[src/rtl/lcd_frame_stream_source.sv]
// Avalon-MM to 8-bit Avalon-ST frame source feeding the LCD dual-clock FIFO write side.
// Optional build macro LCD_FRAME_STREAM_IRQ_EN adds an end-of-frame interrupt output.
module lcd_frame_stream_source #(
    parameter int unsigned FRAME_BYTES_W = 20,
    parameter bit          MSB_FIRST     = 1'b0
) (
    input  logic        wrclk,
    input  logic        wrreset_n,
    input  logic [1:0]  avs_address,
    input  logic        avs_write,
    input  logic [31:0] avs_writedata,
    input  logic        avs_read,
    output logic [31:0] avs_readdata,
    output logic        avs_waitrequest,
    output logic [7:0]  st_data,
    output logic        st_valid,
    output logic        st_startofpacket,
    output logic        st_endofpacket,
    input  logic        st_ready
`ifdef LCD_FRAME_STREAM_IRQ_EN
    ,
    output logic        irq
`endif
);
    localparam logic [1:0] ADDR_CONTROL = 2'd0;
    localparam logic [1:0] ADDR_FRAME   = 2'd1;
    localparam logic [1:0] ADDR_DATA    = 2'd2;
    localparam logic [1:0] ADDR_STATUS  = 2'd3;
    localparam int unsigned REM_FIELD_W = 24;

    typedef enum logic {S_IDLE, S_STREAM} state_t;

    state_t                   state;
    logic [FRAME_BYTES_W-1:0] frame_bytes;
    logic [FRAME_BYTES_W-1:0] remaining;
    logic                     sof_pend;
    logic                     hb_valid;
    logic [31:0]              hb;
    logic [31:0]              sr;
    logic [2:0]               sr_cnt;
    logic                     st_drop;
    logic                     st_zero_len;
    logic                     st_eof;
    logic                     irq_enable;

    logic        wr_ctrl, wr_frame, wr_data_req, wr_stat;
    logic        start, abort, streaming;
    logic        xfer, last_xfer, sr_free, data_acc;
    logic [31:0] word_in;

    assign wr_ctrl     = avs_write && (avs_address == ADDR_CONTROL);
    assign wr_frame    = avs_write && (avs_address == ADDR_FRAME);
    assign wr_data_req = avs_write && (avs_address == ADDR_DATA);
    assign wr_stat     = avs_write && (avs_address == ADDR_STATUS);
    assign abort       = wr_ctrl && avs_writedata[1];
    assign start       = wr_ctrl && avs_writedata[0] && !avs_writedata[1];
    assign streaming   = (state == S_STREAM);

    // sr always shifts right, so byte order is fixed up once at capture time
    assign word_in = MSB_FIRST ? {avs_writedata[7:0], avs_writedata[15:8],
                                  avs_writedata[23:16], avs_writedata[31:24]}
                               : avs_writedata;

    assign st_valid         = streaming && (sr_cnt != 3'd0);
    assign st_data          = sr[7:0];
    assign st_startofpacket = st_valid && sof_pend;
    assign st_endofpacket   = st_valid && (remaining == FRAME_BYTES_W'(1));

    assign xfer            = st_valid && st_ready;
    assign last_xfer       = xfer && (remaining == FRAME_BYTES_W'(1));
    assign sr_free         = (sr_cnt == 3'd0) || (xfer && (sr_cnt == 3'd1));
    assign avs_waitrequest = wr_data_req && streaming && hb_valid && !sr_free;
    assign data_acc        = wr_data_req && !avs_waitrequest;

`ifdef LCD_FRAME_STREAM_IRQ_EN
    assign irq = st_eof && irq_enable;
`endif

    always_comb begin
        avs_readdata = 32'd0;
        case (avs_address)
            ADDR_CONTROL: avs_readdata = {29'd0, irq_enable, 2'b00};
            ADDR_FRAME:   avs_readdata = 32'(frame_bytes);
            ADDR_STATUS:  avs_readdata = {REM_FIELD_W'(remaining), 4'd0,
                                          st_eof, st_zero_len, st_drop, streaming};
            default:      avs_readdata = 32'd0;
        endcase
    end

    logic unused_ok;
    assign unused_ok = &{1'b0, avs_read, avs_writedata};

    always_ff @(posedge wrclk or negedge wrreset_n) begin
        if (!wrreset_n) begin
            state       <= S_IDLE;
            frame_bytes <= '0;
            remaining   <= '0;
            sof_pend    <= 1'b0;
            hb_valid    <= 1'b0;
            hb          <= '0;
            sr          <= '0;
            sr_cnt      <= '0;
            st_drop     <= 1'b0;
            st_zero_len <= 1'b0;
            st_eof      <= 1'b0;
            irq_enable  <= 1'b0;
        end else begin
            if (wr_frame) frame_bytes <= avs_writedata[FRAME_BYTES_W-1:0];
            // write-one-to-clear; event sets below take precedence
            if (wr_stat) begin
                if (avs_writedata[1]) st_drop     <= 1'b0;
                if (avs_writedata[2]) st_zero_len <= 1'b0;
                if (avs_writedata[3]) st_eof      <= 1'b0;
            end
`ifdef LCD_FRAME_STREAM_IRQ_EN
            if (wr_ctrl) irq_enable <= avs_writedata[2];
`endif
            if (abort) begin
                state     <= S_IDLE;
                remaining <= '0;
                sof_pend  <= 1'b0;
                hb_valid  <= 1'b0;
                sr_cnt    <= '0;
            end else begin
                case (state)
                    S_IDLE: begin
                        if (start) begin
                            if (frame_bytes != '0) begin
                                state     <= S_STREAM;
                                remaining <= frame_bytes;
                                sof_pend  <= 1'b1;
                            end else begin
                                st_zero_len <= 1'b1;
                            end
                        end
                        if (data_acc) st_drop <= 1'b1;
                    end
                    S_STREAM: begin
                        if (xfer) begin
                            sof_pend <= 1'b0;
                            if (remaining != '0) remaining <= remaining - FRAME_BYTES_W'(1);
                        end
                        if (last_xfer) begin
                            // bytes past the frame length are discarded
                            state    <= S_IDLE;
                            st_eof   <= 1'b1;
                            hb_valid <= 1'b0;
                            sr_cnt   <= '0;
                        end else if (sr_free) begin
                            if (hb_valid) begin
                                sr       <= hb;
                                sr_cnt   <= 3'd4;
                                hb_valid <= data_acc;
                                if (data_acc) hb <= word_in;
                            end else if (data_acc) begin
                                sr     <= word_in;
                                sr_cnt <= 3'd4;
                            end else if (xfer) begin
                                sr     <= {8'd0, sr[31:8]};
                                sr_cnt <= 3'd0;
                            end
                        end else begin
                            if (xfer) begin
                                sr     <= {8'd0, sr[31:8]};
                                sr_cnt <= sr_cnt - 3'd1;
                            end
                            if (data_acc) begin
                                hb       <= word_in;
                                hb_valid <= 1'b1;
                            end
                        end
                    end
                    default: state <= S_IDLE;
                endcase
            end
        end
    end
endmodule

[config.mk]
export PLATFORM = asap7
export DESIGN_NAME = lcd_frame_stream_source
export DESIGN_NICKNAME = d
export VERILOG_FILES = /design/src/rtl/lcd_frame_stream_source.sv
export SDC_FILE = /design/constraint.sdc
export NUM_CORES = 1
export LEC_CHECK = 0
export BUFFER_PORTS_ARGS = -buffer_cell BUFx4_ASAP7_75t_R
export CAP_MARGIN = 20
export CELL_PAD_IN_SITES_DETAIL_PLACEMENT = 1
export CELL_PAD_IN_SITES_GLOBAL_PLACEMENT = 1
export CORE_ASPECT_RATIO = 0.75
export CORE_UTILIZATION = 43
export CORNER = TC
export DETAILED_ROUTE_END_ITERATION = 8
export PLACE_DENSITY_LB_ADDON = 0.1
export SLEW_MARGIN = 20
export SYNTH_ARGS = -nofsm -noshare
export SYNTH_HDL_FRONTEND = slang
export SYNTH_SLANG_ARGS = --single-unit
[constraint.sdc]
# times in ps, capacitances in fF
create_clock -name wrclk -period 300 [get_ports wrclk]
set_input_delay 60 -clock wrclk [delete_from_list [all_inputs] [get_ports wrclk]]
set_output_delay 60 -clock wrclk [all_outputs]
set_load 2 [all_outputs]
==> parameters.txt, run 1 <==
Parameter                              Value

Cells and area
  Area delta synth->final ... 35.48%
  Most common cell after layout, fill and taps aside ... BUFx3
  Antenna diode instance count ... 0
  Sequential cell area ... about 43 um2
  Final-stage net count ... between 1000 and 1500
  Filler Cell Count ... approximately 1800
  Highest-count cells in the layout ignoring fill and taps ... 119 x BUFx3, 113 x DFFASRHQNx1, 113 x TIEHIx1, 108 x AO21x1, 84 x INVx1
  Post-route cell area ... between 100 and 150 um2
  Multi-input combinational cell area ... 57.31 um2
  Ratio of cells with drive above 1 in the final layout ... 38.36%

Synthesis
  Top area cells in the synthesized netlist ... DFFASRHQNx1 40%, AO21x1 9.0%, AND4x1 5.7%
  Library cells used by synthesis ... 34
  Synth area leader ... DFFASRHQNx1
  Post-synth top area share ... roughly two fifths
  Mapped Area ... about 110 um2
  Portion of the post-synthesis area used by sequential elements ... approximately two fifths
  Async S/R FF share, synth ... 100.0%
  Cells after synthesis ... just over 800
  Mean instance size in the synthesized netlist ... around 0.13 um2
  Predominant post-synthesis flop cell ... DFFASRHQNx1
  Number of synthesis warnings ... 1
  Number of synthesized register bits ... between 100 and 150

Job
  Max Cap Viol ... 0

Detailed routing
  Final wirelength ... 3.540 mm
  Final routed wire length divided by cell count ... 2.869 um
  Post-detailed-route via-to-cell ratio ... about 8.0
  Remaining design rule violation count ... 0
  Vias after detailed routing ... slightly below 10000
  Remaining number of nets flagged by the antenna check after routing ... 0
  DRC violation total after the first TritonRoute iteration ... approximately 290
  DRT Pass-1 Iters ... 4

Global routing
  First-pass GRT wire length ... ~5.2 mm
  Congestion Overflow GR ... 0
  Overall track demand over capacity in global routing ... 13.14%
  Vias in the first global route ... 8971
  Pin count of the biggest net entering global routing ... 45

Die
  Core Footprint ... roughly 250 um2
  Placement row count ... 50
  Initial core utilization ... 43.95%
  Y dimension of the die ... between 15 and 20 um
  Die Outline Area ... 320.0 um2
  Floorplan die width ... between 20 and 25 um
  # IOs ... 83

Run status
  Violations in the final reports ... negative setup slack
  Status ... finished, violations left

Critical path
  Kind of end point of the critical path ... output pin
  Slack of the worst reg-to-reg path ... -38 ps
  Endpoint of the lowest-slack register-to-register path ... hb[0]$_DFFE_PN0P_
  Cell depth of the worst flop-to-flop path ... 8
  Endpoint required time on the critical path ... 240 ps
  CP max FO ... 5
  Worst setup path category ... reg -> out
  Element type at the critical path start ... register
  Worst R2R Start ... remaining[10]$_DFFE_PN0P_
  Arr. time, crit path ... a little under 300 ps

Power and ir drop
  Clock power frac ... about 18%
  LEAKAGE ... roughly 120 nW
  Power share of the sequential group ... between 20 and 30%
  Fraction of power consumed by combinational cells ... between 50% and 60%
  Total power per unit cell area ... about 20000 nW/um2
  Switching portion of total power ... roughly 37%
  Worst ir drop on vdd ... approximately 4.9 mV
  Cell-internal power ... 1.823 mW
  Switching power total ... roughly 1.1 mW

Worst hold path
  Number of cells on the worst hold path ... 2
  Class of the worst hold path ... in -> reg
  Hold worst-path end ... frame_bytes[4]$_DFFE_PN0P_
  Startpoint of the most critical hold path ... avs_writedata[4]

STA
  Count of final setup violators ... 98
  Hold WS ... 5.374 ps
  Final Cycle Share ... 117.1%
  PnR worst setup slack ... -51.21 ps
  Worst-Margin Slew ... 113.0 ps
  Top achievable clock speed ... roughly 2800 MHz
  Unrepaired setup endpoints after global routing ... true
  Final slew viol count ... 0
  Final worst clock skew ... 5.444 ps
  Final min period ... 351.2 ps
  Max-slew headroom ... 64.70%
  Final number of hold-violating endpoints ... 0

CTS
  Worst-path clk slew ... about 14 ps
  Number of sinks handled by clock tree synthesis ... between 100 and 150
  Worst-case clock buffer depth ... 2
  Root cell of the clock tree ... BUFx4
  Total clock buffers created by CTS ... 17
  H-tree depth ... 4
  TritonCTS clock tree ... built
  Clock insertion delay at the later pin of the skew report ... roughly 85 ps

Place
  Final RePlAce weighted congestion ... a little over 0.6
  Placed wire-length estimate after detailed placement ... 2.267 mm
  Input/output buffers ... 77
  Placed cell areas ... 128.2 um2
## state kept, by name, summed over array words and instances (netlist names)
register     flops
sr              32
sof_pend         1
state            1
st_zero_len      1
remaining       20
sr_cnt           3
frame_bytes     20
st_eof           1
hb              32
hb_valid         1
st_drop          1
## critical path, stage by stage, from the launching register on
cell	delay, ps
DFFASRHQNx1	78
NAND3x1	31
AND2x4	25
BUFx6f	16
AND4x1	34
BUFx4f	22
## repair_timing
action,CTS,global route
hold buffers,2,0
resized for setup,109,65
pin swaps,47,37
setup buffers,38,25
hold endpoints to repair,5,0
cloned,13,6
setup endpoints to repair,83,112
## worst max path at each step
stage                                    startpoint                  to  cells after the start
after CTS                     sr_cnt[1]$_DFFE_PN0P_      st_endofpacket                      5
after floorplan            remaining[9]$_DFFE_PN0P_  sr[30]$_DFFE_PN0P_                      7
after detailed placement  remaining[11]$_DFFE_PN0P_  hb[15]$_DFFE_PN0P_                      6
after global routing          sr_cnt[1]$_DFFE_PN0P_      st_endofpacket                      5
final                         sr_cnt[2]$_DFFE_PN0P_      st_endofpacket                      5
after global placement    remaining[10]$_DFFE_PN0P_  sr[30]$_DFFE_PN0P_                      6
## through the flow
stage          instances  TNS, ps  power, mW  utilization (%)  worst slack [ps]
2_1_floorplan        928   -930.5      1.815                -            -21.69
3_3_place_gp        1130   -241.0      2.107            52.01            -7.684
3_5_place_dp        1130   -374.9      2.135            52.01            -10.89
4_1_cts             1213    -1596      2.815            57.72            -48.33
5_1_grt             1234    -3370      2.993            59.54            -62.13
6_report            1234    -2717      2.911            59.54            -51.21
## Yosys cell counts, drive strengths merged (6+ instances only)
| cell type | count |
|---|---|
| DFFASRHQN | 113 |
| AO21 | 111 |
| INV | 91 |
| BUF | 81 |
| AND4 | 62 |
| NAND2 | 60 |
| OA21 | 57 |
| NOR2 | 34 |
| AND3 | 31 |
| AO22 | 25 |
| AOI211 | 25 |
| OA211 | 19 |
| AOI21 | 15 |
| AND2 | 14 |
| AO32 | 14 |
| OR3 | 14 |
| OAI22 | 13 |
| OAI21 | 7 |
| AND5 | 6 |
| OR2 | 6 |
## final cells by class
type / count / share of cell area, %
clock buffer: 27 / 3.270
tap: 100 / 1.988
clock inverter: 3 / 0.1491
sequential: 113 / 29.20
multi-input combinational: 528 / 39.07
timing repair buffer: 255 / 20.06
tie: 117 / 3.488
inverter: 91 / 2.783
## cells by family (layout without fill, tap and decap cells)
family                 after synthesis  after routing  synth area share, %
AOI/OAI and AO/OA                  292            292                30.19
and+or+nand+nor                    234            236                20.41
buffers and inverters              172            376                9.762
DFF                                113            113                39.56
other                                2            117              0.08079
## power by group through the flow
stage | Clock [mW] | Sequential (mW) | Combinational, mW
after floorplan | 0 | 0.826 | 0.989
after global placement | 0 | 0.813 | 1.29
after detailed placement | 0 | 0.818 | 1.32
after CTS | 0.513 | 0.818 | 1.48
after global routing | 0.532 | 0.832 | 1.63
final | 0.514 | 0.821 | 1.58
## routing by layer
metal	GRT usage, %	vias to the layer above	wire [um]
M1	-	3386	-
M2	33.34	5584	1324
M3	24.74	815	1669
M4	4.039	65	484
M5	2.227	0	62
M6	0	0	0
M7	0	-	0
(Power assumes the default switching activity.)
==> inputs of run 2 (changes only) <==
--- a/config.mk
+++ b/config.mk
@@ -18,3 +18,4 @@
 export SYNTH_ARGS = -nofsm -noshare
 export SYNTH_HDL_FRONTEND = slang
 export SYNTH_SLANG_ARGS = --single-unit
+export TNS_END_PERCENT = 10
==> run 2 against run 1 <==
- the run still ends with negative setup slack unresolved
- routed wire length is 8.9% lower
- fmax is 1.2% lower
- global-route usage is 0.98 points lower
==> parameters.txt, run 2 (synthesis gave the netlist of run 1 again) <==
Parameter                              Value

Run status
  Status ... finished, violations left
  Violations in the final reports ... negative setup slack

Worst hold path
  Class of the worst hold path ... in -> reg
  Startpoint of the most critical hold path ... avs_writedata[4]
  Hold worst-path end ... frame_bytes[4]$_DFFE_PN0P_
  Number of cells on the worst hold path ... 2 (unchanged)

Power and ir drop
  Worst ir drop on vdd ... 5.174 mV (+4.9%)
  Total power per unit cell area ... 19780 nW/um2 (-0.30%)
  LEAKAGE ... 113.3 nW (-9.2%)
  Overall power of the completed layout ... 2.776 mW (-4.6%)

CTS
  Number of sinks handled by clock tree synthesis ... 113 (unchanged)
  TritonCTS clock tree ... built
  Worst-path clk slew ... 15 ps (about the same)
  Root cell of the clock tree ... BUFx4
  Clock insertion delay at the later pin of the skew report ... 85 ps (about the same)
  H-tree depth ... 4 (unchanged)
  Total clock buffers created by CTS ... 17 (unchanged)
  Worst-case clock buffer depth ... 2 (unchanged)

Die
  Initial core utilization ... 43.95% (unchanged)
  Floorplan die width ... 20.32 um (unchanged)
  Core Footprint ... 246.4 um2 (unchanged)
  Die Outline Area ... 320.0 um2 (unchanged)
  Y dimension of the die ... 15.74 um (unchanged)
  # IOs ... 83 (unchanged)
  Placement row count ... 50 (unchanged)

Global routing
  Congestion Overflow GR ... 0 (unchanged)
  First-pass GRT wire length ... 4.850 mm (-6.7%)
  Vias in the first global route ... 8573 (-4.4%)
  Overall track demand over capacity in global routing ... 12.16% (-0.98 points)
  Pin count of the biggest net entering global routing ... 49 (+8.9%)

Detailed routing
  Post-detailed-route via-to-cell ratio ... 7.814 (-2.1%)
  Vias after detailed routing ... 9385 (-4.7%)
  DRT Pass-1 Iters ... 4 (unchanged)
  M3 WL ... 1.492 mm (-11%)
  Remaining design rule violation count ... 0 (unchanged)
  Final routed wire length divided by cell count ... 2.686 um (-6.4%)
  Final wirelength ... 3.226 mm (-8.9%)
  Wire length on M2 ... 1.249 mm (-5.7%)
  M4 wire length ... 423 um (-13%)
  Remaining number of nets flagged by the antenna check after routing ... 0 (unchanged)
  DRC violation total after the first TritonRoute iteration ... 239 (-18%)

Critical path
  CP max FO ... 4 (-1)
  Element type at the critical path start ... register
  Kind of end point of the critical path ... output pin
  Cell depth of the worst flop-to-flop path ... 10 (+2)
  Number of buffer and inverter instances along the worst setup path ... 1 (-1)
  Endpoint of the lowest-slack register-to-register path ... hb[7]$_DFFE_PN0P_
  Arr. time, crit path ... 295 ps (+4 ps)
  Slack of the worst reg-to-reg path ... -36 ps (+2 ps)
  Cell type of the slowest stage on the worst timing path ... DFFASRHQNx1
  Worst setup path category ... reg -> out
  Worst R2R Start ... sr_cnt[0]$_DFFE_PN0P_
  Critical path, cell by cell ... AND4x2, AND4x2, AND4x1, BUFx4f
  Crit path top cell by count ... AND4x2
  Launch point of the critical path ... remaining[9]$_DFFE_PN0P_
  Endpoint required time on the critical path ... 240 ps (about the same)
  Stage delay of the slowest cell on the critical path ... 62 ps (-16 ps)
  Cell family contributing the most delay on the critical path ... simple AND/OR/NAND/NOR gates

Cells and area
  Highest-count cells in the layout ignoring fill and taps ... 113 x DFFASRHQNx1, 113 x TIEHIx1, 110 x AO21x1, 108 x BUFx3, 82 x INVx1
  Final-stage net count ... 1127 (-3.0%)
  Antenna diode instance count ... 0 (unchanged)
  Largest registers ... hb x32, sr x32
  Ratio of cells with drive above 1 in the final layout ... 34.60% (-3.8 points)
  Area delta synth->final ... 29.58%

STA
  Final Cycle Share ... 118.5% (+1.4 points)
  Top achievable clock speed ... 2814 MHz (-1.2%)
  Final number of hold-violating endpoints ... 0 (unchanged)
  Worst-Margin Slew ... 105.8 ps (-7.142 ps)
  PnR worst setup slack ... -55.41 ps (-4.200 ps)
  Final slew viol count ... 0 (unchanged)
  Count of final setup violators ... 89 (-9.2%)
  Hold WS ... 5.440 ps (+0.06633 ps)
  Final worst clock skew ... 5.153 ps (-0.2910 ps)
  Unrepaired setup endpoints after global routing ... true
  Max-slew headroom ... 66.93% (+2.2 points)
  Final min period ... 355.4 ps (+4.200 ps)

Place
  Final RePlAce weighted congestion ... 0.6095 (-1.5%)
  Placed wire-length estimate after detailed placement ... 2.268 mm (about the same)
  Input/output buffers ... 77 (unchanged)

Job
  Max Cap Viol ... 0 (unchanged)
run 2: cell count changes in the layout (fill, tap and decap cells not counted), moves of 6 or more:
| cell | before | now |
|---|---|---|
| BUFx12f | 17 | 8 |
| BUFx3 | 119 | 108 |
| BUFx4f | 6 | 12 |
| BUFx6f | 52 | 37 |
| NAND2x1 | 38 | 49 |
| NAND2x2 | 22 | 11 |
run 2: final cells by class:
cell class,instances,area [um2]
Timing Repair Buffer,222,24.07
Multi-Input combinational cell,526,55.83
Clock buffer,26,4.986
Clock inverter,6,0.4520
Fill cell,1763,106.1
Tap cell,100,2.916
Sequential cell,113,42.84
Inverter,91,4.112
Tie cell,117,5.118
run 2: what timing repair did:
| item | CTS | global route |
|---|---|---|
| cloned | 4 | 2 |
| setup endpoints to repair | 94 | 118 |
| setup buffers | 8 | 12 |
| hold buffers | 3 | 0 |
| endpoints found under the hold margin | 27 | 0 |
| gates resized for setup | 60 | 35 |
| pin swaps | 28 | 18 |
run 2: worst register-to-register path: stages (launching register included):
cell         delay, ps
DFFASRHQNx1         60
BUFx3               28
NAND3x1             13
AND2x2              24
BUFx3               18
AND5x2              27
OR4x2               57
BUFx6f              25
BUFx12f             18
NAND2x2             23
OA21x2              23
run 2: power breakdown:
part	leakage (nW)	switching [mW]	total, mW	internal (mW)
clock network	7.84	0.198	0.544	0.346
logic	85.7	0.699	1.41	0.716
registers	19.8	0.143	0.818	0.675
total	113	1.04	2.78	1.74
run 2: routing by layer:
metal,up-vias,track usage (%),part of all wire [%]
M1,3317,-,-
M2,5266,30.62,39
M3,738,22.74,46
M4,64,3.953,13
M5,0,2.304,1.9
M6,0,0,0
M7,-,0,0
run 2: worst max-delay path by stage:
stage / endpoint / slack (ps) / cells after the start
after floorplan: sr[30]$_DFFE_PN0P_ / -22 / 7
after global placement: hb[26]$_DFFE_PN0P_ / -14 / 6
after detailed placement: hb[13]$_DFFE_PN0P_ / -18 / 6
after CTS: st_endofpacket / -55 / 6
after global routing: st_endofpacket / -64 / 6
final: st_endofpacket / -55 / 4
run 2: through the flow:
step	util [%]	setup TNS, ps	std cells	cell area, um2	setup WS (ps)
finish	56.95	-1772	1201	140.3	-55.41
global route	56.95	-2658	1201	140.3	-64.28
CTS	55.82	-1320	1188	137.5	-55.13
detailed placement	52.25	-735.1	1141	128.7	-18.25
global placement	52.25	-578.5	1141	128.7	-14.19
floorplan	-	-1280	928	113.3	-21.71
